### src/rtl/mips_pkg.sv
// Shared definitions for the MIPS pipeline control blocks.
//   - opcode constants used by the decode/control unit and the hazard unit
//   - shadow_entry_t: what the hazard unit remembers about an in-flight instruction
//   - br_state_t: branch-hold FSM states
package mips_pkg;

  localparam logic [5:0] OP_RTYPE = 6'b000000;
  localparam logic [5:0] OP_LW    = 6'b100011;
  localparam logic [5:0] OP_SW    = 6'b101011;
  localparam logic [5:0] OP_BEQ   = 6'b000100;

  typedef struct packed {
    logic       wr_valid;
    logic       is_load;
    logic [4:0] dest;
  } shadow_entry_t;

  typedef enum logic {
    ST_IDLE    = 1'b0,
    ST_BR_WAIT = 1'b1
  } br_state_t;

  // A read of r0 never depends on anything in flight.
  function automatic logic reg_match(input logic [4:0] r, input shadow_entry_t e);
    return (r != 5'd0) && e.wr_valid && (e.dest == r);
  endfunction

endpackage

### src/rtl/inst_reg_use.sv
// Register-usage decode for the instruction sitting in ID.
// Ports:
//   valid, opcode, rs, rt, rd : ID instruction fields
//   rd_rs_en, rd_rt_en        : instruction reads rs / rt
//   wr_valid, is_load, dest   : instruction writes dest (never r0), and is a load
module inst_reg_use
  import mips_pkg::*;
(
  input  logic       valid,
  input  logic [5:0] opcode,
  input  logic [4:0] rs,
  input  logic [4:0] rt,
  input  logic [4:0] rd,
  output logic       rd_rs_en,
  output logic       rd_rt_en,
  output logic       wr_valid,
  output logic       is_load,
  output logic [4:0] dest
);

  logic       wr_raw;
  logic [4:0] dest_raw;

  always_comb begin
    rd_rs_en = 1'b0;
    rd_rt_en = 1'b0;
    wr_raw   = 1'b0;
    is_load  = 1'b0;
    dest_raw = 5'd0;
    if (valid) begin
      case (opcode)
        OP_RTYPE: begin
          rd_rs_en = 1'b1;
          rd_rt_en = 1'b1;
          wr_raw   = 1'b1;
          dest_raw = rd;
        end
        OP_LW: begin
          rd_rs_en = 1'b1;
          wr_raw   = 1'b1;
          is_load  = 1'b1;
          dest_raw = rt;
        end
        OP_SW, OP_BEQ: begin
          rd_rs_en = 1'b1;
          rd_rt_en = 1'b1;
        end
        default: ;
      endcase
    end
  end

  // A write to r0 is architecturally discarded, so it is not a producer.
  assign wr_valid = wr_raw && (dest_raw != 5'd0);
  assign dest     = wr_valid ? dest_raw : 5'd0;

endmodule

### src/rtl/hazard_unit.sv
// Hazard detection for the 5-stage MIPS pipeline.
// Tracks destination registers of the instructions in EX/MEM/WB, raises a
// bubble request on RAW hazards against ID, holds fetch after a BEQ issues,
// and counts stall cycles.
// Ports:
//   clk, rst_n                      : clock, async active-low reset
//   id_valid, id_opcode, id_rs,
//   id_rt, id_rd                    : instruction in ID
//   hazard_detected                 : control unit must inject a bubble into EX
//   pc_write, ifid_write            : PC / IF-ID may update
//   stall_cycles                    : saturating count of hazard_detected cycles
//
// Branch FSM
//   state      | meaning
//   ST_IDLE    | normal operation, outputs follow data-hazard logic
//   ST_BR_WAIT | BEQ resolving: bubble and hold fetch, br_cnt counts down
module hazard_unit
  import mips_pkg::*;
#(
  parameter int FORWARDING     = 1,
  parameter int BRANCH_PENALTY = 2,
  parameter int CNT_W          = 16
) (
  input  logic             clk,
  input  logic             rst_n,
  input  logic             id_valid,
  input  logic [5:0]       id_opcode,
  input  logic [4:0]       id_rs,
  input  logic [4:0]       id_rt,
  input  logic [4:0]       id_rd,
  output logic             hazard_detected,
  output logic             pc_write,
  output logic             ifid_write,
  output logic [CNT_W-1:0] stall_cycles
);

  localparam bit         FWD     = (FORWARDING != 0);
  localparam logic [2:0] PEN     = 3'(BRANCH_PENALTY);
  // Stages (EX, MEM, WB) whose producers can stall ID. WB never does since the
  // register file writes in the first half of the cycle.
  localparam logic [2:0] STALL_MASK = FWD ? 3'b001 : 3'b011;
  // With forwarding only a load still in EX is too late to forward.
  localparam bit         LOAD_ONLY  = FWD;
  localparam logic [CNT_W-1:0] CNT_MAX = {CNT_W{1'b1}};

  logic       rd_rs_en;
  logic       rd_rt_en;
  logic       id_wr_valid;
  logic       id_is_load;
  logic [4:0] id_dest;

  inst_reg_use u_use (
    .valid    (id_valid),
    .opcode   (id_opcode),
    .rs       (id_rs),
    .rt       (id_rt),
    .rd       (id_rd),
    .rd_rs_en (rd_rs_en),
    .rd_rt_en (rd_rt_en),
    .wr_valid (id_wr_valid),
    .is_load  (id_is_load),
    .dest     (id_dest)
  );

  // sh_q[0]=EX, sh_q[1]=MEM, sh_q[2]=WB
  shadow_entry_t sh_q [3];
  shadow_entry_t ex_d;

  br_state_t   state_q;
  br_state_t   state_d;
  logic [2:0]  br_cnt_q;
  logic [2:0]  br_cnt_d;
  logic [CNT_W-1:0] stall_q;

  logic [2:0] stage_stall;
  logic       data_haz;
  logic       beq_issue;

  always_comb begin
    for (int s = 0; s < 3; s++) begin
      stage_stall[s] = STALL_MASK[s]
                       && ((rd_rs_en && reg_match(id_rs, sh_q[s]))
                           || (rd_rt_en && reg_match(id_rt, sh_q[s])))
                       && (!LOAD_ONLY || sh_q[s].is_load);
    end
  end

  assign data_haz  = |stage_stall;
  assign beq_issue = id_valid && (id_opcode == OP_BEQ) && !data_haz;

  always_comb begin
    state_d         = state_q;
    br_cnt_d        = br_cnt_q;
    hazard_detected = data_haz;
    pc_write        = ~data_haz;
    ifid_write      = ~data_haz;
    case (state_q)
      ST_IDLE: begin
        if (beq_issue) begin
          state_d  = ST_BR_WAIT;
          br_cnt_d = PEN;
        end
      end
      ST_BR_WAIT: begin
        hazard_detected = 1'b1;
        pc_write        = 1'b0;
        ifid_write      = 1'b0;
        br_cnt_d        = br_cnt_q - 3'd1;
        // Terminal count: this is the last hold cycle.
        if (br_cnt_q <= 3'd1) begin
          state_d = ST_IDLE;
        end
      end
      default: begin
        state_d  = ST_IDLE;
        br_cnt_d = 3'd0;
      end
    endcase
  end

  always_comb begin
    ex_d = '0;
    if (!hazard_detected) begin
      ex_d.wr_valid = id_wr_valid;
      ex_d.is_load  = id_is_load;
      ex_d.dest     = id_dest;
    end
  end

  always_ff @(posedge clk or negedge rst_n) begin
    if (!rst_n) begin
      sh_q[0]  <= '0;
      sh_q[1]  <= '0;
      sh_q[2]  <= '0;
      state_q  <= ST_IDLE;
      br_cnt_q <= 3'd0;
      stall_q  <= '0;
    end else begin
      sh_q[2]  <= sh_q[1];
      sh_q[1]  <= sh_q[0];
      sh_q[0]  <= ex_d;
      state_q  <= state_d;
      br_cnt_q <= br_cnt_d;
      if (hazard_detected && (stall_q != CNT_MAX)) begin
        stall_q <= stall_q + 1'b1;
      end
    end
  end

  assign stall_cycles = stall_q;

endmodule
### config.mk
export PLATFORM = ihp-sg13g2
export DESIGN_NAME = hazard_unit
export DESIGN_NICKNAME = d
export VERILOG_FILES = /design/src/rtl/mips_pkg.sv /design/src/rtl/inst_reg_use.sv /design/src/rtl/hazard_unit.sv
export SDC_FILE = /design/constraint.sdc
export NUM_CORES = 1
export LEC_CHECK = 0
export BUFFER_PORTS_ARGS = -buffer_cell sg13g2_buf_4
export CORE_MARGIN = 30
export CORE_UTILIZATION = 53
export DETAILED_ROUTE_END_ITERATION = 6
export PLACE_DENSITY = 0.81
export SETUP_SLACK_MARGIN = 0.15
export SLEW_MARGIN = 20
export SYNTH_ARGS = -nofsm -noshare
export SYNTH_HDL_FRONTEND = slang
export SYNTH_SLANG_ARGS = --single-unit
### constraint.sdc
create_clock -name clk -period 1.7 [get_ports clk]
set_input_delay 0 -clock clk [delete_from_list [all_inputs] [get_ports clk]]
set_output_delay 0 -clock clk [all_outputs]
set_load 0.05 [all_outputs]
### ihp-sg13g2_excerpts/config.mk
# Some lines of ihp-sg13g2/config.mk
# The design's config.mk overrides what is set with ?=.
export DONT_USE_CELLS += \
sg13g2_lgcp_1 \
sg13g2_sighold \
sg13g2_slgcp_1 \
sg13g2_dfrbp_2
export MIN_ROUTING_LAYER    ?= Metal2
export MAX_ROUTING_LAYER    ?= Metal5
### ihp-sg13g2_excerpts/tech.lef
# Some lines of ihp-sg13g2/lef/sg13g2_tech.lef
LAYER Metal2
  TYPE ROUTING ;
  DIRECTION VERTICAL ;
  PITCH 0.48 ;
  WIDTH 0.20 ;
END Metal2
LAYER Metal3
  TYPE ROUTING ;
  DIRECTION HORIZONTAL ;
  PITCH 0.42 ;
  WIDTH 0.20 ;
END Metal3
LAYER Metal4
  TYPE ROUTING ;
  DIRECTION VERTICAL ;
  PITCH 0.48 ;
  WIDTH 0.20 ;
END Metal4
LAYER Metal5
  TYPE ROUTING ;
  DIRECTION HORIZONTAL ;
  PITCH 0.42 ;
  WIDTH 0.20 ;
END Metal5
# Some lines of ihp-sg13g2/lef/sg13g2_stdcell.lef
SITE CoreSite
  CLASS CORE ;
  SIZE 0.48 BY 3.78 ;
END CoreSite
### ihp-sg13g2_excerpts/setRC.tcl
# Some lines of ihp-sg13g2/setRC.tcl
# kohm/um and pF/um, for estimates until the routed wires are extracted.
set_layer_rc -layer Metal2 -resistance 2.53519E-03 -capacitance 1.69121E-04
set_layer_rc -layer Metal3 -resistance 1.54329E-03 -capacitance 1.82832E-04
set_layer_rc -layer Metal4 -resistance 6.31424E-04 -capacitance 1.66454E-04
set_layer_rc -layer Metal5 -resistance 6.84051E-04 -capacitance 8.57431E-05
set_wire_rc -signal -resistance 2.07259E-03 -capacitance 1.73072E-04
set_wire_rc -clock -resistance 2.48603E-03 -capacitance 1.44812E-04
### ihp-sg13g2_excerpts/cells.lib
/* An excerpt, not the whole library; the values are those that the flow read. Cells: for some kinds
   of gate, the type with the most total area after synthesis of run 1. Some cells of the worst
   setup path after synthesis of run 1 are included. Some of that path's arcs have their delay
   table, with only the index points near the path's slews and loads. Of an arc's conditions, only
   those that set its delay on the path are kept. Further tables are examples, with their first few
   index points only. Everything else is left out. */
/* ihp-sg13g2/lib/sg13g2_stdcell_typ_1p20V_25C.lib */
library (sg13g2_stdcell_typ_1p20V_25C) {
  delay_model : table_lookup;
  capacitive_load_unit (1,pf);
  leakage_power_unit : "1pW";
  time_unit : "1ns";
  voltage_unit : "1V";
  nom_temperature : 25;
  nom_voltage : 1.2;
  operating_conditions (sg13g2_stdcell_typ_1p20V_25C) {
    process : 1;
    temperature : 25;
    voltage : 1.2;
  }
  lu_table_template (TIMING_DELAY_7x7ds1) {
    variable_1 : input_net_transition;
    variable_2 : total_output_net_capacitance;
  }
  power_lut_template (passive_POWER_7x1ds1) {
    variable_1 : input_transition_time;
  }
  cell (sg13g2_a22oi_1) {
    area : 10.8486;
    cell_leakage_power : 138.865;
    pin (Y) {
      direction : "output";
      function : "!((A1*A2)+(B1*B2))";
      max_capacitance : 0.3;
    }
    pin (A1) {
      direction : "input";
      capacitance : 0.00310361;
    }
    pin (A2) {
      direction : "input";
      capacitance : 0.00309569;
    }
    pin (B1) {
      direction : "input";
      capacitance : 0.00303787;
    }
    pin (B2) {
      direction : "input";
      capacitance : 0.00301539;
    }
  }
  cell (sg13g2_and4_1) {
    area : 14.5152;
    pin (X) {
      direction : "output";
      function : "(A*B*C*D)";
      max_capacitance : 0.3;
      timing () {
        related_pin : "D";
        timing_sense : positive_unate;
        timing_type : combinational;
        cell_rise (TIMING_DELAY_7x7ds1) {
          index_1 ("0.174, 0.3294");
          index_2 ("0.001, 0.0234");
          values ( \
            "0.188147, 0.272422", \
            "0.219707, 0.306693" \
          );
        }
      }
    }
    pin (A) {
      direction : "input";
      capacitance : 0.00236977;
    }
    pin (B) {
      direction : "input";
      capacitance : 0.00249579;
    }
    pin (C) {
      direction : "input";
      capacitance : 0.00249119;
    }
    pin (D) {
      direction : "input";
      capacitance : 0.00249915;
    }
  }
  cell (sg13g2_buf_8) {
    area : 23.5872;
    pin (X) {
      direction : "output";
      function : "A";
      max_capacitance : 2.4;
      timing () {
        related_pin : "A";
        timing_sense : positive_unate;
        timing_type : combinational;
        cell_rise (TIMING_DELAY_7x7ds1) {
          index_1 ("0.0186, 0.0966");
          index_2 ("0.001, 0.1872");
          values ( \
            "0.0558704, 0.128711", \
            "0.0936785, 0.167695" \
          );
        }
      }
    }
    pin (A) {
      direction : "input";
      capacitance : 0.00856578;
    }
  }
  cell (sg13g2_dfrbpq_1) {
    area : 48.9888;
    cell_leakage_power : 510.516;
    pin (Q) {
      direction : "output";
      function : "IQ";
      max_capacitance : 0.3;
      timing () {
        related_pin : "CLK";
        timing_sense : non_unate;
        timing_type : rising_edge;
        cell_rise (TIMING_DELAY_7x7ds1) {
          index_1 ("0.0186, 0.0966, 0.174");
          index_2 ("0.039, 0.0648, 0.108, 0.18");
          values ( \
            "0.264872, 0.336742, 0.456284, 0.655461", \
            "0.303134, 0.374646, 0.494267, 0.693571", \
            "0.328671, 0.400172, 0.519756, 0.718981" \
          );
        }
      }
    }
    pin (CLK) {
      direction : "input";
      capacitance : 0.00276968;
      internal_power () {
        rise_power (passive_POWER_7x1ds1) {
          index_1 ("0.0186, 0.0966");
          values ( \
            "0.0110468, 0.0106605" \
          );
        }
      }
    }
    pin (D) {
      direction : "input";
      capacitance : 0.00141962;
    }
    pin (RESET_B) {
      direction : "input";
      capacitance : 0.00508666;
    }
    ff (IQ,IQN) {
      clear : "RESET_B'";
      clocked_on : "CLK";
      next_state : "D";
    }
  }
  cell (sg13g2_inv_1) {
    area : 5.4432;
    cell_leakage_power : 63.0032;
    pin (Y) {
      direction : "output";
      function : "!(A)";
      max_capacitance : 0.3;
    }
    pin (A) {
      direction : "input";
      capacitance : 0.00286745;
    }
  }
  cell (sg13g2_nand4_1) {
    area : 10.8864;
    pin (Y) {
      direction : "output";
      function : "!(A*B*C*D)";
      max_capacitance : 0.3;
      timing () {
        related_pin : "D";
        timing_sense : negative_unate;
        timing_type : combinational;
        cell_fall (TIMING_DELAY_7x7ds1) {
          index_1 ("0.174, 0.3294");
          index_2 ("0.001, 0.0234");
          values ( \
            "0.1265, 0.313436", \
            "0.15249, 0.354015" \
          );
        }
      }
    }
    pin (A) {
      direction : "input";
      capacitance : 0.00287103;
    }
    pin (B) {
      direction : "input";
      capacitance : 0.00301034;
    }
    pin (C) {
      direction : "input";
      capacitance : 0.00302907;
    }
    pin (D) {
      direction : "input";
      capacitance : 0.00299934;
    }
  }
  cell (sg13g2_nor3_1) {
    area : 9.072;
    cell_leakage_power : 95.0841;
    pin (Y) {
      direction : "output";
      function : "!(A+B+C)";
      max_capacitance : 0.3;
    }
    pin (A) {
      direction : "input";
      capacitance : 0.00301098;
    }
    pin (B) {
      direction : "input";
      capacitance : 0.00302226;
    }
    pin (C) {
      direction : "input";
      capacitance : 0.00289876;
    }
  }
  cell (sg13g2_nor4_2) {
    area : 21.7728;
    pin (Y) {
      direction : "output";
      function : "!(A+B+C+D)";
      max_capacitance : 0.6;
      timing () {
        related_pin : "B";
        timing_sense : negative_unate;
        timing_type : combinational;
        cell_rise (TIMING_DELAY_7x7ds1) {
          index_1 ("0.0966, 0.174, 0.3294, 0.6408");
          index_2 ("0.001, 0.0468");
          values ( \
            "0.131772, 0.407908", \
            "0.148284, 0.429142", \
            "0.171035, 0.469407", \
            "0.198486, 0.541047" \
          );
        }
      }
    }
    pin (A) {
      direction : "input";
      capacitance : 0.00575888;
    }
    pin (B) {
      direction : "input";
      capacitance : 0.00571716;
    }
    pin (C) {
      direction : "input";
      capacitance : 0.00567206;
    }
    pin (D) {
      direction : "input";
      capacitance : 0.00553397;
    }
  }
  cell (sg13g2_or3_2) {
    area : 14.5152;
    pin (X) {
      direction : "output";
      function : "(A+B+C)";
      max_capacitance : 0.6;
      timing () {
        related_pin : "C";
        timing_sense : positive_unate;
        timing_type : combinational;
        cell_rise (TIMING_DELAY_7x7ds1) {
          index_1 ("0.0186, 0.0966");
          index_2 ("0.001, 0.0468, 0.078");
          values ( \
            "0.0662323, 0.138294, 0.18181", \
            "0.106952, 0.180156, 0.223776" \
          );
        }
      }
    }
    pin (A) {
      direction : "input";
      capacitance : 0.00258569;
    }
    pin (B) {
      direction : "input";
      capacitance : 0.00252154;
    }
    pin (C) {
      direction : "input";
      capacitance : 0.00239671;
    }
  }
  cell (sg13g2_xnor2_1) {
    area : 14.5152;
    cell_leakage_power : 194.767;
    pin (Y) {
      direction : "output";
      function : "!(A^B)";
      max_capacitance : 0.3;
    }
    pin (A) {
      direction : "input";
      capacitance : 0.00562179;
    }
    pin (B) {
      direction : "input";
      capacitance : 0.00508831;
    }
  }
  cell (sg13g2_xor2_1) {
    area : 14.5152;
    pin (X) {
      direction : "output";
      function : "(A^B)";
      max_capacitance : 0.3;
      timing () {
        related_pin : "B";
        timing_sense : positive_unate;
        timing_type : combinational;
        when : "!A";
        cell_fall (TIMING_DELAY_7x7ds1) {
          index_1 ("0.0186, 0.0966, 0.174");
          index_2 ("0.001, 0.0234");
          values ( \
            "0.0809645, 0.141876", \
            "0.112178, 0.174534", \
            "0.133433, 0.197358" \
          );
        }
      }
    }
    pin (A) {
      direction : "input";
      capacitance : 0.00574527;
    }
    pin (B) {
      direction : "input";
      capacitance : 0.00513561;
    }
  }
}
After elaboration in Yosys (flattened, before gate mapping):

Cells that the tools add are included.

* latch bits: 0
* bits in read-only memories: 0
* output and inout port bits: 19
* bits of input ports: 24
* register bits after elaboration: 27
* word-level logic and storage cells: 57
* memories kept: 0
* bits in writable memories: 0

* equality and inequality tests: 7
* shift-type cells: 0
* $add $sub $neg: 2
* multiplexer cells: 19
* reduce and logical (&&, ||, !) cells: 20
* bitwise logic cells: 2
* order comparisons: 1
* div/mod/pow operators: 0
* $mul: 0

Operators with widths (number)
* adder 16 x 1 -> 16 bit, second input constant: 1
* inequality test 16 bit, second input constant: 1
* nonzero test 5 bit: 3
* == test 6 bit, second input constant: 2
* 2-to-1 mux 1 bit: 12
* logical AND 1 bit: 11
* == test 5 bit: 2
* 2-to-1 mux 5 bit: 2
* case mux 5 bit (2 select lines): 1
* 2-to-1 mux 7 bit: 1
* == test 6 x 3 -> 1 bit, second input constant: 1
* zero test 6 bit: 1
* case mux 3 bit (2 select lines): 1
* OR reduction 4 bit: 1
* less-or-equal comparator 3 x 1 -> 1 bit, second input constant: 1
* 2-to-1 mux 3 bit: 1
* OR reduction 3 bit: 1
* subtractor 3 x 1 -> 3 bit, second input constant: 1
* inequality test 2 bit, second input constant: 1
* inverter 1 bit: 2
* case mux 1 bit (2 select lines): 1
* OR reduction 2 bit: 1
* zero test 1 bit: 1
* logical OR 1 bit: 1

Logic depth before layout (Yosys ltp):

Gate-level depths: netlist of run 1.

* depth in word-level cells: 11
* depth in mapped cells: 8
* gate-level depth less buffers: 6

Hierarchy:

A second synthesis of run 1 with hierarchy kept.

* cell total of the unflattened synthesis: 152
* area, all modules: 2766.7 um^2

By module, submodules not included
* hazard_unit: cells each 126, seq. area each 1322.7 um^2, area an instance 2480.2 um^2, times used 1
* inst_reg_use: cells each 26, seq. area each 0.0 um^2, area an instance 286.4 um^2, times used 1

Worst setup path after synthesis of run 1:

No wires, ideal clock.

* path type: reg-to-reg
* start point: register stall_q[0] (netlist: stall_cycles[0])
* end point: register stall_q[9] (netlist: stall_cycles[9])
* required time: 1.569 ns
* library setup time: 0.131 ns
* stages on the path, launching flop included: 8
* period minus slack after synthesis: 1.510 ns
* arrival: 1.378 ns
* path slack: 0.190 ns
* path buffers: 1
* path through: dfrbpq_1 > nand4_1 > nor4_2 > and4_1 > buf_8 > or3_2 > nor4_1 > xor2_1

* cells in the longest elaborated chain, start to end: 2

RTL lines
* start, declared: RTL line hazard_unit.sv:73 `logic [CNT_W-1:0] stall_q;`
* start signal, assigned: RTL line hazard_unit.sv:145 `stall_q <= stall_q + 1'b1;`
* parallel branches: the longest is 2 deep, another holds adder 16 x 1 -> 16 bit

Several ways; the timed one is not identified.
A chain may end at the register's enable or synchronous reset.

Worst setup path after layout of run 1:

* start point: register stall_q[1] (netlist: stall_cycles[1])
* end point: register stall_q[9] (netlist: stall_cycles[9])

The elaborated chain is that of the path after synthesis.

The excerpt's cells in the synthesized netlist of run 1:

Instances and area
* dfrbpq_1: number 27, area of all instances 1322.7 um^2
* xnor2_1: number 13, area of all instances 188.7 um^2
* xor2_1: number 7, area of all instances 101.6 um^2
* nor3_1: number 10, area of all instances 90.7 um^2
* inv_1: number 14, area of all instances 76.2 um^2
* a22oi_1: number 7, area of all instances 75.9 um^2
* nand4_1: number 4, area of all instances 43.5 um^2
* buf_8: number 1, area of all instances 23.6 um^2
* nor4_2: number 1, area of all instances 21.8 um^2
* and4_1: number 1, area of all instances 14.5 um^2
* or3_2: number 1, area of all instances 14.5 um^2
* other types (18): number 63, area of all instances 626.0 um^2
* total: number 149, area of all instances 2599.8 um^2

Cell delays on the worst setup path before layout of run 1:

No wires, ideal clock.

* path type: reg-to-reg
* launch clock arrival: 0.0000 ns

Arcs
* dfrbpq_1: pins CLK->Q, transitions rise->rise, slew at the input 0.0000 ns, output load 0.0659 pF, cell delay 0.3308 ns, arrival at the output 0.3308 ns
* nand4_1: pins D->Y, transitions rise->fall, slew at the input 0.2734 ns, output load 0.0143 pF, cell delay 0.2597 ns, arrival at the output 0.5904 ns
* nor4_2: pins B->Y, transitions fall->rise, slew at the input 0.2168 ns, output load 0.0150 pF, cell delay 0.2417 ns, arrival at the output 0.8322 ns
* and4_1: pins D->X, transitions rise->rise, slew at the input 0.2014 ns, output load 0.0087 pF, cell delay 0.2229 ns, arrival at the output 1.0550 ns
* buf_8: pins A->X, transitions rise->rise, slew at the input 0.0659 ns, output load 0.0208 pF, cell delay 0.0866 ns, arrival at the output 1.1417 ns
* or3_2: pins C->X, transitions rise->rise, slew at the input 0.0261 ns, output load 0.0176 pF, cell delay 0.0963 ns, arrival at the output 1.2380 ns
* nor4_1: pins D->Y, transitions rise->fall, slew at the input 0.0525 ns, output load 0.0050 pF, cell delay 0.0476 ns, arrival at the output 1.2855 ns
* xor2_1: pins B->X, transitions fall->fall, slew at the input 0.0453 ns, output load 0.0014 pF, cell delay 0.0928 ns, arrival at the output 1.3784 ns

* arrival: 1.3784 ns
* required time: 1.5687 ns
* path slack: 0.1904 ns

==> results of run 1 <==
[final cells by class]
cell class	instances	area share, %
clock buffers	5	2.10
clock inverters	1	0.158
inverters	14	2.21
multi-input cells	104	33.2
flip-flops and latches	27	38.3
repair buffers	61	24.0
[cells in the mapped netlist, types with 3 or more instances]
| master | count |
|---|---|
| a21o_1 | 3 |
| a21oi_1 | 4 |
| a22oi_1 | 7 |
| and2_1 | 5 |
| dfrbpq_1 | 27 |
| inv_1 | 14 |
| mux2_1 | 4 |
| nand2_1 | 6 |
| nand2b_1 | 3 |
| nand3_1 | 6 |
| nand4_1 | 4 |
| nor2_1 | 12 |
| nor3_1 | 10 |
| nor4_1 | 5 |
| o21ai_1 | 5 |
| or4_1 | 3 |
| xnor2_1 | 13 |
| xor2_1 | 7 |
[state kept, by name (all words and copies together) (netlist names)]
name	count
sh_q	7
state_q	1
br_cnt_q	3
stall_cycles	16
[metal layers]
metal	vias up	share of wire [%]	track usage (%)
Metal1	669	-	-
Metal3	40	39	6.65
Metal2	621	58	14.0
Metal5	-	0	0
Metal4	0	3.5	0
[cell usage in the layout (no fill, tap or decap), types with 3 or more instances in the layout]
master	synthesis	routed
nand3_1	6	6
or4_1	3	3
a22oi_1	7	7
inv_1	14	15
a21oi_1	4	4
mux2_1	4	4
nor3_1	10	10
o21ai_1	5	5
buf_4	1	48
and2_1	5	5
xor2_1	7	7
nor2_1	12	12
dfrbpq_1	27	27
nor4_1	5	5
xnor2_1	13	13
nand2_1	6	6
dlygate4sd3_1	0	6
nand4_1	4	4
nand2b_1	3	3
a21o_1	3	3
buf_1	1	10
[how the worst min path moves through the flow]
| stage | startpoint | to | depth (start not counted) | slack, ps |
|---|---|---|---|---|
| after floorplan | rst_n | br_cnt_q[0] | 0 | 100 |
| after global placement | id_rd[3] | sh_q[17] | 3 | 190 |
| after detailed placement | id_rd[0] | sh_q[14] | 3 | 190 |
| after CTS | id_rt[2] | sh_q[16] | 3 | 6 |
| after global routing | id_rt[2] | sh_q[16] | 3 | 10 |
| final | id_rt[2] | sh_q[16] | 3 | 10 |
[worst reg2reg max path, stage delays in order (launching register included)]
cell and delay, ps:
dfrbpq_1 240, nand4_1 130, buf_2 120, nor4_2 230
and4_1 320, or3_2 170, nor4_1 60, xor2_1 100
[stage by stage]
step	cells	area, um^2	util, %	setup slack, ps	power (W)
CTS	210	3430	72.5	185	0.00183
finish	212	3450	72.9	233	0.00182
global placement	196	3240	68.4	281	0.00155
floorplan	149	2600	-	190	0.00135
global route	212	3450	72.9	153	0.00189
detailed placement	196	3240	68.4	189	0.00157
[what timing repair did]
| item | in CTS | in global routing |
|---|---|---|
| endpoints found under the setup margin | 1 | 6 |
| pin swaps | 1 | 1 |
| gates cloned | 0 | 0 |
| hold buffers | 6 | 0 |
| setup buffers | 2 | 2 |
| hold endpoints to repair | 9 | 0 |
[power by group]
| part | total, W | internal (W) | switching [W] |
|---|---|---|---|
| Sequential | 0.00106 | 0.000988 | 0.0000720 |
| Combinational | 0.000524 | 0.000227 | 0.000298 |
| Clock | 0.000240 | 0.000111 | 0.000130 |
| Total | 0.00182 | 0.00133 | 0.000499 |
[kinds of logic after synthesis]
group                  share of synthesized area (%)
AND/OR/NAND/NOR                                 22.1
flip-flops                                      50.9
AO/OA/AOI/OAI                                   8.09
XOR/XNOR                                        11.2
buffers and inverters                           5.02
multiplexers                                    2.79
==> key figures, run 1 <==
Drt
  • DR iter-0 viols: 116
  • Detailed Routing Iterations Pass 1: 4
  • Routed wire per std cell: 28.5 um
  • Routed Metal3 length: 2.34 mm
  • Final ANT Viol Nets: 0
  • DRT Metal2 WL: 3.49 mm
  • Metal4 WL post-DR: 214 um
  • Via count: 1330
  • Post-route DRC: 0
  • Routed WL: 6.05 mm
  • Vias per cell: 6.27

Worst setup path
  • CP max-delay cell: and4_1
  • Worst r2r dst: stall_cycles[9]
  • Critical setup path kind: reg2reg
  • CP Capture Type: flip-flop
  • Cell Chain, Critical Path: nand4_1 > buf_2 > nor4_2 > and4_1 > or3_2 > nor4_1 > xor2_1
  • Crit path required time: 1770 ps
  • Delay-heaviest family, CP: simple AND/OR/NAND/NOR gates
  • Worst path depth: 7
  • Worst Setup Start Kind: flip-flop
  • Flop2flop setup slack: 230 ps
  • Critical Path AT: 1540 ps
  • Critical Path Start: stall_cycles[1]
  • CP Max Fanout: 7
  • R2R cell count: 7
  • Worst setup path end: stall_cycles[9]
  • Worst R2R Start: stall_cycles[1]
  • Worst path max stage delay: 310 ps
  • CP bufs+invs: 1

Timing
  • RSZ-0062 raised after global routing: no
  • Setup TNS: 0 ps
  • Max transition margin: 89.1%
  • Peak Freq: 0.681 GHz
  • Final Hold Fails: 0
  • WHS: 14.9 ps
  • Slew @ Worst Pin: 274 ps
  • Worst Skew: 3.89 ps
  • Slew Viols, Final: 0
  • Max-fanout violation count: 0
  • Setup violators final: 0
  • Period utilization: 86.3%
  • Crit path time final: 1470 ps

Clock network
  • Htree depth: 2
  • CTS tree: built
  • Num CTS Buffers: 5
  • # clock sinks: 27
  • Worst skew pair latency: 190 ps
  • Clk slew on worst S/H paths: 50 ps
  • Post_cts resized: 0
  • CTS Root Cell: buf_4
  • CTS Buffer Depth: 2

Synth
  • Cell taking the most area after synthesis: dfrbpq_1
  • Top FF cell, synth: dfrbpq_1
  • Post-Synthesis Cell Area: 2600 um^2
  • Cells after synthesis: 149
  • Synth area leaders: dfrbpq_1 51%, xnor2_1 7.3%, xor2_1 3.9%
  • Yosys warning count: 1
  • Distinct cells, synth: 29
  • Syn Area/Cell: 17.4 um^2
  • Yosys reg bits: 27
  • Sequential area share after synthesis: 50.9%
  • Synth top area share: 50.9%
  • Mapped Nets: 173

Flow run
  • Maximum capacitance violations: 0

Floorplanning
  • Row count: 18
  • I/O pins: 43
  • Starting Density: 54.9%
  • Die Y: 130 um
  • Die ar.: 16900 um^2
  • Well tap count: 0
  • Die W: 130 um
  • Core area: 4740 um^2

Final layout
  • Layout cell share with drive strength beyond 1: 25.0%
  • Fill cells: 201
  • Register area: 1320 um^2
  • Ant diodes: 0
  • Area Growth Syn to Fin: 32.7%
  • Nets@finish: 237
  • Multi-input gate area: 1150 um^2

Pwr
  • P_leak: 108 nW
  • PD cells: 529 nW/um^2
  • Maximum vdd drop: 4.00 mV

Placed design
  • PortBufs: 42
  • Routability congestion estimate: 0.533
  • Post-detail-place hpwl: 4.73 mm

Global routing
  • GRT overflow: 0
  • Total track usage: 4.95%
  • Largest net degree at the start of global routing: 9
  • Vias in the first global route: 1332
  • Global-route wire length before repair: 9.48 mm
  • Antenna violations before repair: 0

Outcome
  • Status: finished clean

Hold path
  • Hold Crit Class: in2reg
Power figures use the tool's default switching activity.
==> run 2, diff against run 1 <==
==> constraint.sdc (replaced) <==
create_clock -name clk -period 1.4 [get_ports clk]
set_input_delay 0 -clock clk [delete_from_list [all_inputs] [get_ports clk]]
set_output_delay 0 -clock clk [all_outputs]
set_load 0.05 [all_outputs]
==> run 2 against run 1 <==
Effect of this change:
- setup slack worse by 200 ps
- core utilization increased by 7.5 points
- hold slack worse by 3.9 ps
- global-route usage increased by 0.21 points
- routed wire length up 17%
- first-iteration DRC count down 32%
- sequential share of layout area fell by 3.0 points
- critical path type unchanged
- critical endpoint unchanged
- highest routed layer unchanged
==> key figures, run 2 (synthesized netlist as in run 1, its figures left out) <==
Clock network
  • Num CTS Buffers: 5
  • Worst skew pair latency: 200 ps
  • Htree depth: 2
  • CTS Buffer Depth: 2
  • CTS tree: built
  • # clock sinks: 27
  • Clk slew on worst S/H paths: 50 ps
  • CTS Root Cell: buf_4

Worst setup path
  • Worst R2R Start: sh_q[15]
  • CP Capture Type: flip-flop
  • Crit path required time: 1480 ps
  • Flop2flop setup slack: 30 ps
  • Cell Chain, Critical Path: xnor2_1 > nand3_1 > nor3_2 > a221oi_1 > buf_4 > buf_1 > nor4_2 > xor2_1
  • Critical Path AT: 1450 ps
  • Worst r2r dst: stall_cycles[9]
  • Worst path max stage delay: 210 ps
  • CP bufs+invs: 2
  • CP Max Fanout: 8
  • Worst setup path end: stall_cycles[9]
  • Worst path depth: 8
  • CP max-delay cell: dfrbpq_2
  • R2R cell count: 8
  • Worst Setup Start Kind: flip-flop
  • Critical setup path kind: reg2reg
  • Critical Path Start: sh_q[15]
  • Delay-heaviest family, CP: simple AND/OR/NAND/NOR gates

Floorplanning
  • Die W: 130 um
  • Die Y: 130 um
  • Die ar.: 16900 um^2
  • Core area: 4740 um^2
  • Row count: 18
  • Well tap count: 0
  • Starting Density: 54.9%
  • I/O pins: 43

Pwr
  • PD cells: 633 nW/um^2
  • P_leak: 94.7 nW
  • Maximum vdd drop: 7.81 mV

Placed design
  • Post-placement cell count: 199
  • Post-detail-place hpwl: 4.88 mm
  • PortBufs: 42
  • Routability congestion estimate: 0.538
  • Place WS: -8.12 ps

Global routing
  • Total track usage: 5.16%
  • Global-route wire length before repair: 9.89 mm
  • Largest net degree at the start of global routing: 9
  • GRT overflow: 0
  • Antenna violations before repair: 0
  • Vias in the first global route: 1410

Final layout
  • Most common cell after layout, fill and taps aside: buf_4
  • Layout cell share with drive strength beyond 1: 38.9%
  • Area Growth Syn to Fin: 46.5%
  • Fin cells: 226
  • Nets@finish: 249
  • Most frequent cells in the layout: 45 x buf_4, 19 x buf_1, 14 x inv_1, 14 x dfrbpq_1
  • Number of flip-flops in the largest register: 16
  • Ant diodes: 0
  • Fill cells: 161
  • Final core occ: 80.4%

Drt
  • Post-route DRC: 0
  • Final ANT Viol Nets: 0
  • Via count: 1447
  • Detailed Routing Iterations Pass 1: 4
  • Routed wire per std cell: 31.4 um
  • Vias per cell: 6.40
  • Routed WL: 7.11 mm
  • DR iter-0 viols: 79

Timing
  • Max-fanout violation count: 0
  • Slew @ Worst Pin: 294 ps
  • Final Hold Fails: 0
  • Worst setup margin: 28.7 ps
  • Slew Viols, Final: 0
  • Setup violators final: 0
  • Worst Skew: 5.91 ps
  • Crit path time final: 1370 ps
  • WHS: 10.9 ps
  • Peak Freq: 0.729 GHz
  • Max transition margin: 88.3%
  • Period utilization: 97.9%
  • Setup TNS: 0 ps
  • RSZ-0062 raised after global routing: yes

Flow run
  • Maximum capacitance violations: 0

Outcome
  • Status: finished clean

Hold path
  • Hold Crit Class: in2reg
-- run 2: stage by stage --
step,power [W],cell area (um^2)
2_1_floorplan,0.00166,2620
3_3_place_gp,0.00189,3260
3_5_place_dp,0.00191,3260
4_1_cts,0.00229,3640
5_1_grt,0.00250,3810
6_report,0.00241,3810
-- run 2: how the worst min path moves through the flow --
stage                 endpoint      from  depth (start not counted)
2_1_floorplan      br_cnt_q[0]     rst_n                          0
3_5_place_dp          sh_q[16]  id_rd[2]                          3
5_1_grt               sh_q[17]  id_rt[3]                          3
3_3_place_gp          sh_q[15]  id_rd[1]                          3
6_report              sh_q[15]  id_rd[1]                          3
4_1_cts        stall_cycles[6]     rst_n                          1
-- run 2: layout make-up --
type	instances	area [um^2]	area share [%]
flip-flops and latches	27	1350	35.3
repair buffers	73	1020	26.7
clock inverters	1	5.44	0.143
clock buffers	7	87.1	2.29
multi-input cells	104	1260	33.2
inverters	14	88.9	2.33
-- run 2: power breakdown --
part	internal [W]	switching, W	total (W)
Sequential	0.00121	0.0000953	0.00131
Combinational	0.000368	0.000416	0.000784
Clock	0.000150	0.000170	0.000321
-- run 2: repair_timing --
action	4_1_cts	5_1_grt
endpoints found under the hold margin	4	5
endpoints found under the setup margin	18	28
resized for setup	26	14
setup buffers	9	5
hold buffers	4	1
pin swaps	14	15
-- run 2: worst min-delay path, stage by stage --
cell and delay (ps):
buf_4 60, a22oi_1 80, nor2_1 40
-- run 2: routing by layer --
metal	track usage (%)	wire, um	vias up
Metal1	-	-	697
Metal2	14.5	4240	701
Metal3	6.71	2550	49
Metal4	0.423	318	0
Metal5	0	0	-
==> run 3, diff against run 2 <==
--- a/config.mk
+++ b/config.mk
@@ -5,11 +5,11 @@
 export SDC_FILE = /design/constraint.sdc
 export NUM_CORES = 1
 export LEC_CHECK = 0
+export ABC_AREA = 1
 export BUFFER_PORTS_ARGS = -buffer_cell sg13g2_buf_4
 export CORE_MARGIN = 30
-export CORE_UTILIZATION = 53
+export CORE_UTILIZATION = 40
 export DETAILED_ROUTE_END_ITERATION = 6
-export PLACE_DENSITY = 0.81
 export SETUP_SLACK_MARGIN = 0.15
 export SLEW_MARGIN = 20
 export SYNTH_ARGS = -nofsm -noshare
==> run 3 against run 2 <==
Effect of this change:
- the run now ends with negative setup slack unresolved
- clock-buffer cell count is the same
- final area grew 2.5%
- clock skew shrank 2.8 ps
- via count grew 5.7%
- non-clock buffer count grew 12
- area after synthesis grew 8.9%
- core utilization shrank 24 points
- combinational power shrank 45%
- highest routed layer unchanged
==> key figures, run 3 <==
Drt
  • Routed Metal3 length: 2.79 mm
  • Post-route DRC: 0
  • Final ANT Viol Nets: 0
  • Routed WL: 6.36 mm
  • Via count: 1529
  • Metal4 WL post-DR: 125 um
  • DRT Metal2 WL: 3.45 mm
  • Detailed Routing Iterations Pass 1: 4
  • DR iter-0 viols: 91
  • Routed wire per std cell: 22.8 um
  • Vias per cell: 5.48

Worst setup path
  • Critical Path AT: 1530 ps
  • Critical Path Start: stall_cycles[0]
  • Crit path required time: 1480 ps
  • R2R cell count: 11
  • Worst path depth: 11
  • CP max-delay cell: dfrbpq_2
  • Worst R2R Start: stall_cycles[0]
  • Worst setup path end: stall_cycles[13]
  • Critical setup path kind: reg2reg
  • CP bufs+invs: 1
  • Cell Chain, Critical Path: nand2_2 > nor3_2 > nand4_1 > nor3_2 > nand4_1 > nor2_1 > nand3_1 > nand2_2 > buf_8 > nand3_1 > nand2_1
  • Delay-heaviest family, CP: simple AND/OR/NAND/NOR gates
  • CP Max Fanout: 8
  • CP Capture Type: flip-flop
  • Worst r2r dst: stall_cycles[13]
  • Worst Setup Start Kind: flip-flop
  • Worst path max stage delay: 190 ps
  • Flop2flop setup slack: -50 ps

Final layout
  • Fill cells: 402
  • Ant diodes: 0
  • Most common cell after layout, fill and taps aside: buf_4
  • Fin cells: 279
  • Layout cell share with drive strength beyond 1: 26.2%
  • Area Growth Syn to Fin: 37.9%
  • Most frequent cells in the layout: 46 x buf_4, 38 x nand3_1, 36 x buf_1
  • Register area: 1330 um^2
  • Final core occ: 56.2%
  • Nets@finish: 302
  • Multi-input gate area: 1360 um^2
  • Number of flip-flops in the largest register: 16

Pwr
  • P_leak: 212 nW
  • Power Total: 0.00193 W
  • PD cells: 495 nW/um^2
  • Maximum vdd drop: 10.6 mV

Clock network
  • Num CTS Buffers: 5
  • Worst skew pair latency: 200 ps
  • CTS tree: built
  • Clk slew on worst S/H paths: 50 ps
  • Htree depth: 2
  • # clock sinks: 27
  • CTS Root Cell: buf_4
  • Hold buffer count at CTS: 0
  • CTS Buffer Depth: 2

Floorplanning
  • I/O pins: 43
  • Well tap count: 0
  • Die ar.: 20800 um^2
  • Core area: 6950 um^2
  • Row count: 22
  • Die W: 144 um
  • Die Y: 144 um
  • Starting Density: 40.8%

Outcome
  • Status: finished with violations
  • Failing checks: negative setup slack

Synth
  • Most common cell in the netlist: nand3_1
  • Yosys reg bits: 27
  • Synth area leaders: dfrbpq_1 47%, nand3_1 12%, nand2_1 6.9%
  • Distinct cells, synth: 24
  • Mapped Nets: 216
  • Synth top area share: 46.7%
  • Cells after synthesis: 192
  • Top FF cell, synth: dfrbpq_1
  • Cell taking the most area after synthesis: dfrbpq_1
  • Most frequent cells after synthesis: 38 x nand3_1, 27 x dfrbpq_1, 27 x nand2_1
  • Post-Synthesis Cell Area: 2830 um^2
  • Syn Area/Cell: 14.7 um^2
  • Yosys warning count: 1
  • Sequential area share after synthesis: 46.7%

Timing
  • Max-fanout violation count: 0
  • Period utilization: 104%
  • RSZ-0062 raised after global routing: yes
  • Crit path time final: 1450 ps
  • Final Hold Fails: 0
  • Peak Freq: 0.688 GHz
  • Setup TNS: -191 ps
  • Setup violators final: 13
  • Slew Viols, Final: 0
  • Slew @ Worst Pin: 227 ps
  • Worst setup margin: -53.5 ps
  • Max transition margin: 90.9%
  • Worst Skew: 3.10 ps

Placed design
  • Post-placement cell count: 255
  • Post-detail-place hpwl: 5.10 mm
  • Place WS: -12.8 ps
  • PortBufs: 42
  • Routability congestion estimate: 0.528

Hold path
  • Hold Crit Class: in2async

Flow run
  • Maximum capacitance violations: 0

Global routing
  • Antenna violations before repair: 0
  • Vias in the first global route: 1539
  • Total track usage: 4.17%
  • Global-route wire length before repair: 9.96 mm
  • GRT overflow: 0
  • Largest net degree at the start of global routing: 9
## run 3: cell types whose count changed after synthesis, moves of 4 or more
cell     change
nand3_1     +32
nand2_1     +21
nor2b_1      +7
nor3_1       -7
xnor2_1      -6
mux2_1       -4
## run 3: how the worst min path moves through the flow
stage | to | cells after the start | slack (ps)
detailed placement | stall_cycles[7] | 1 | 220
finish | stall_cycles[13] | 1 | 10
CTS | stall_cycles[13] | 1 | 6
global route | stall_cycles[13] | 1 | 2
global placement | stall_cycles[7] | 1 | 220
floorplan | br_cnt_q[0] | 0 | 100
## run 3: kinds of logic (layout without fill, tap and decap cells)
kind of cell,Yosys count,count (layout),share of synthesized area (%)
AOI/OAI and AO/OA,19,19,6.53
xor gates and xnor gates,14,14,7.18
and+or+nand+nor,109,109,33.8
buffers and inverters,23,110,5.77
DFF,27,27,46.7
## run 3: worst reg2reg max path: cells and delay by family, from the launching register on
kind	cells	stage delay, ps
flip-flops	1	190
buffers and inverters	1	90
AND/OR/NAND/NOR	10	1040
## run 3: cell type report
type	count	area share [%]
multi-input cells	142	34.9
flip-flops and latches	27	34.1
repair buffers	85	26.1
inverters	17	2.46
clock buffers	7	2.23
clock inverters	1	0.139
## run 3: through the flow
stage / hold slack [ps] / instance area (um^2)
finish: 12.7 / 3900
global route: 2.15 / 3900
CTS: 5.98 / 3820
detailed placement: 217 / 3610
global placement: 218 / 3610
floorplan: 97.0 / 2840
## run 3: layer usage
layer	global-route usage, %	vias up	share of wire (%)
Metal1	-	842	-
Metal5	0	-	0
Metal4	0	0	2.0
Metal2	10.2	665	54
Metal3	6.88	22	44
## run 3: power breakdown
part | switching (W) | internal, W | total [W]
Clock | 0.000160 | 0.000150 | 0.000310
Sequential | 0.0000317 | 0.00116 | 0.00119
Combinational | 0.000237 | 0.000194 | 0.000431
## run 3: timing repair
item / CTS / global route
gates cloned: 0 / 0
setup buffers: 11 / 5
pin swaps: 10 / 9
setup endpoints to repair: 23 / 25
gates resized for setup: 10 / 10
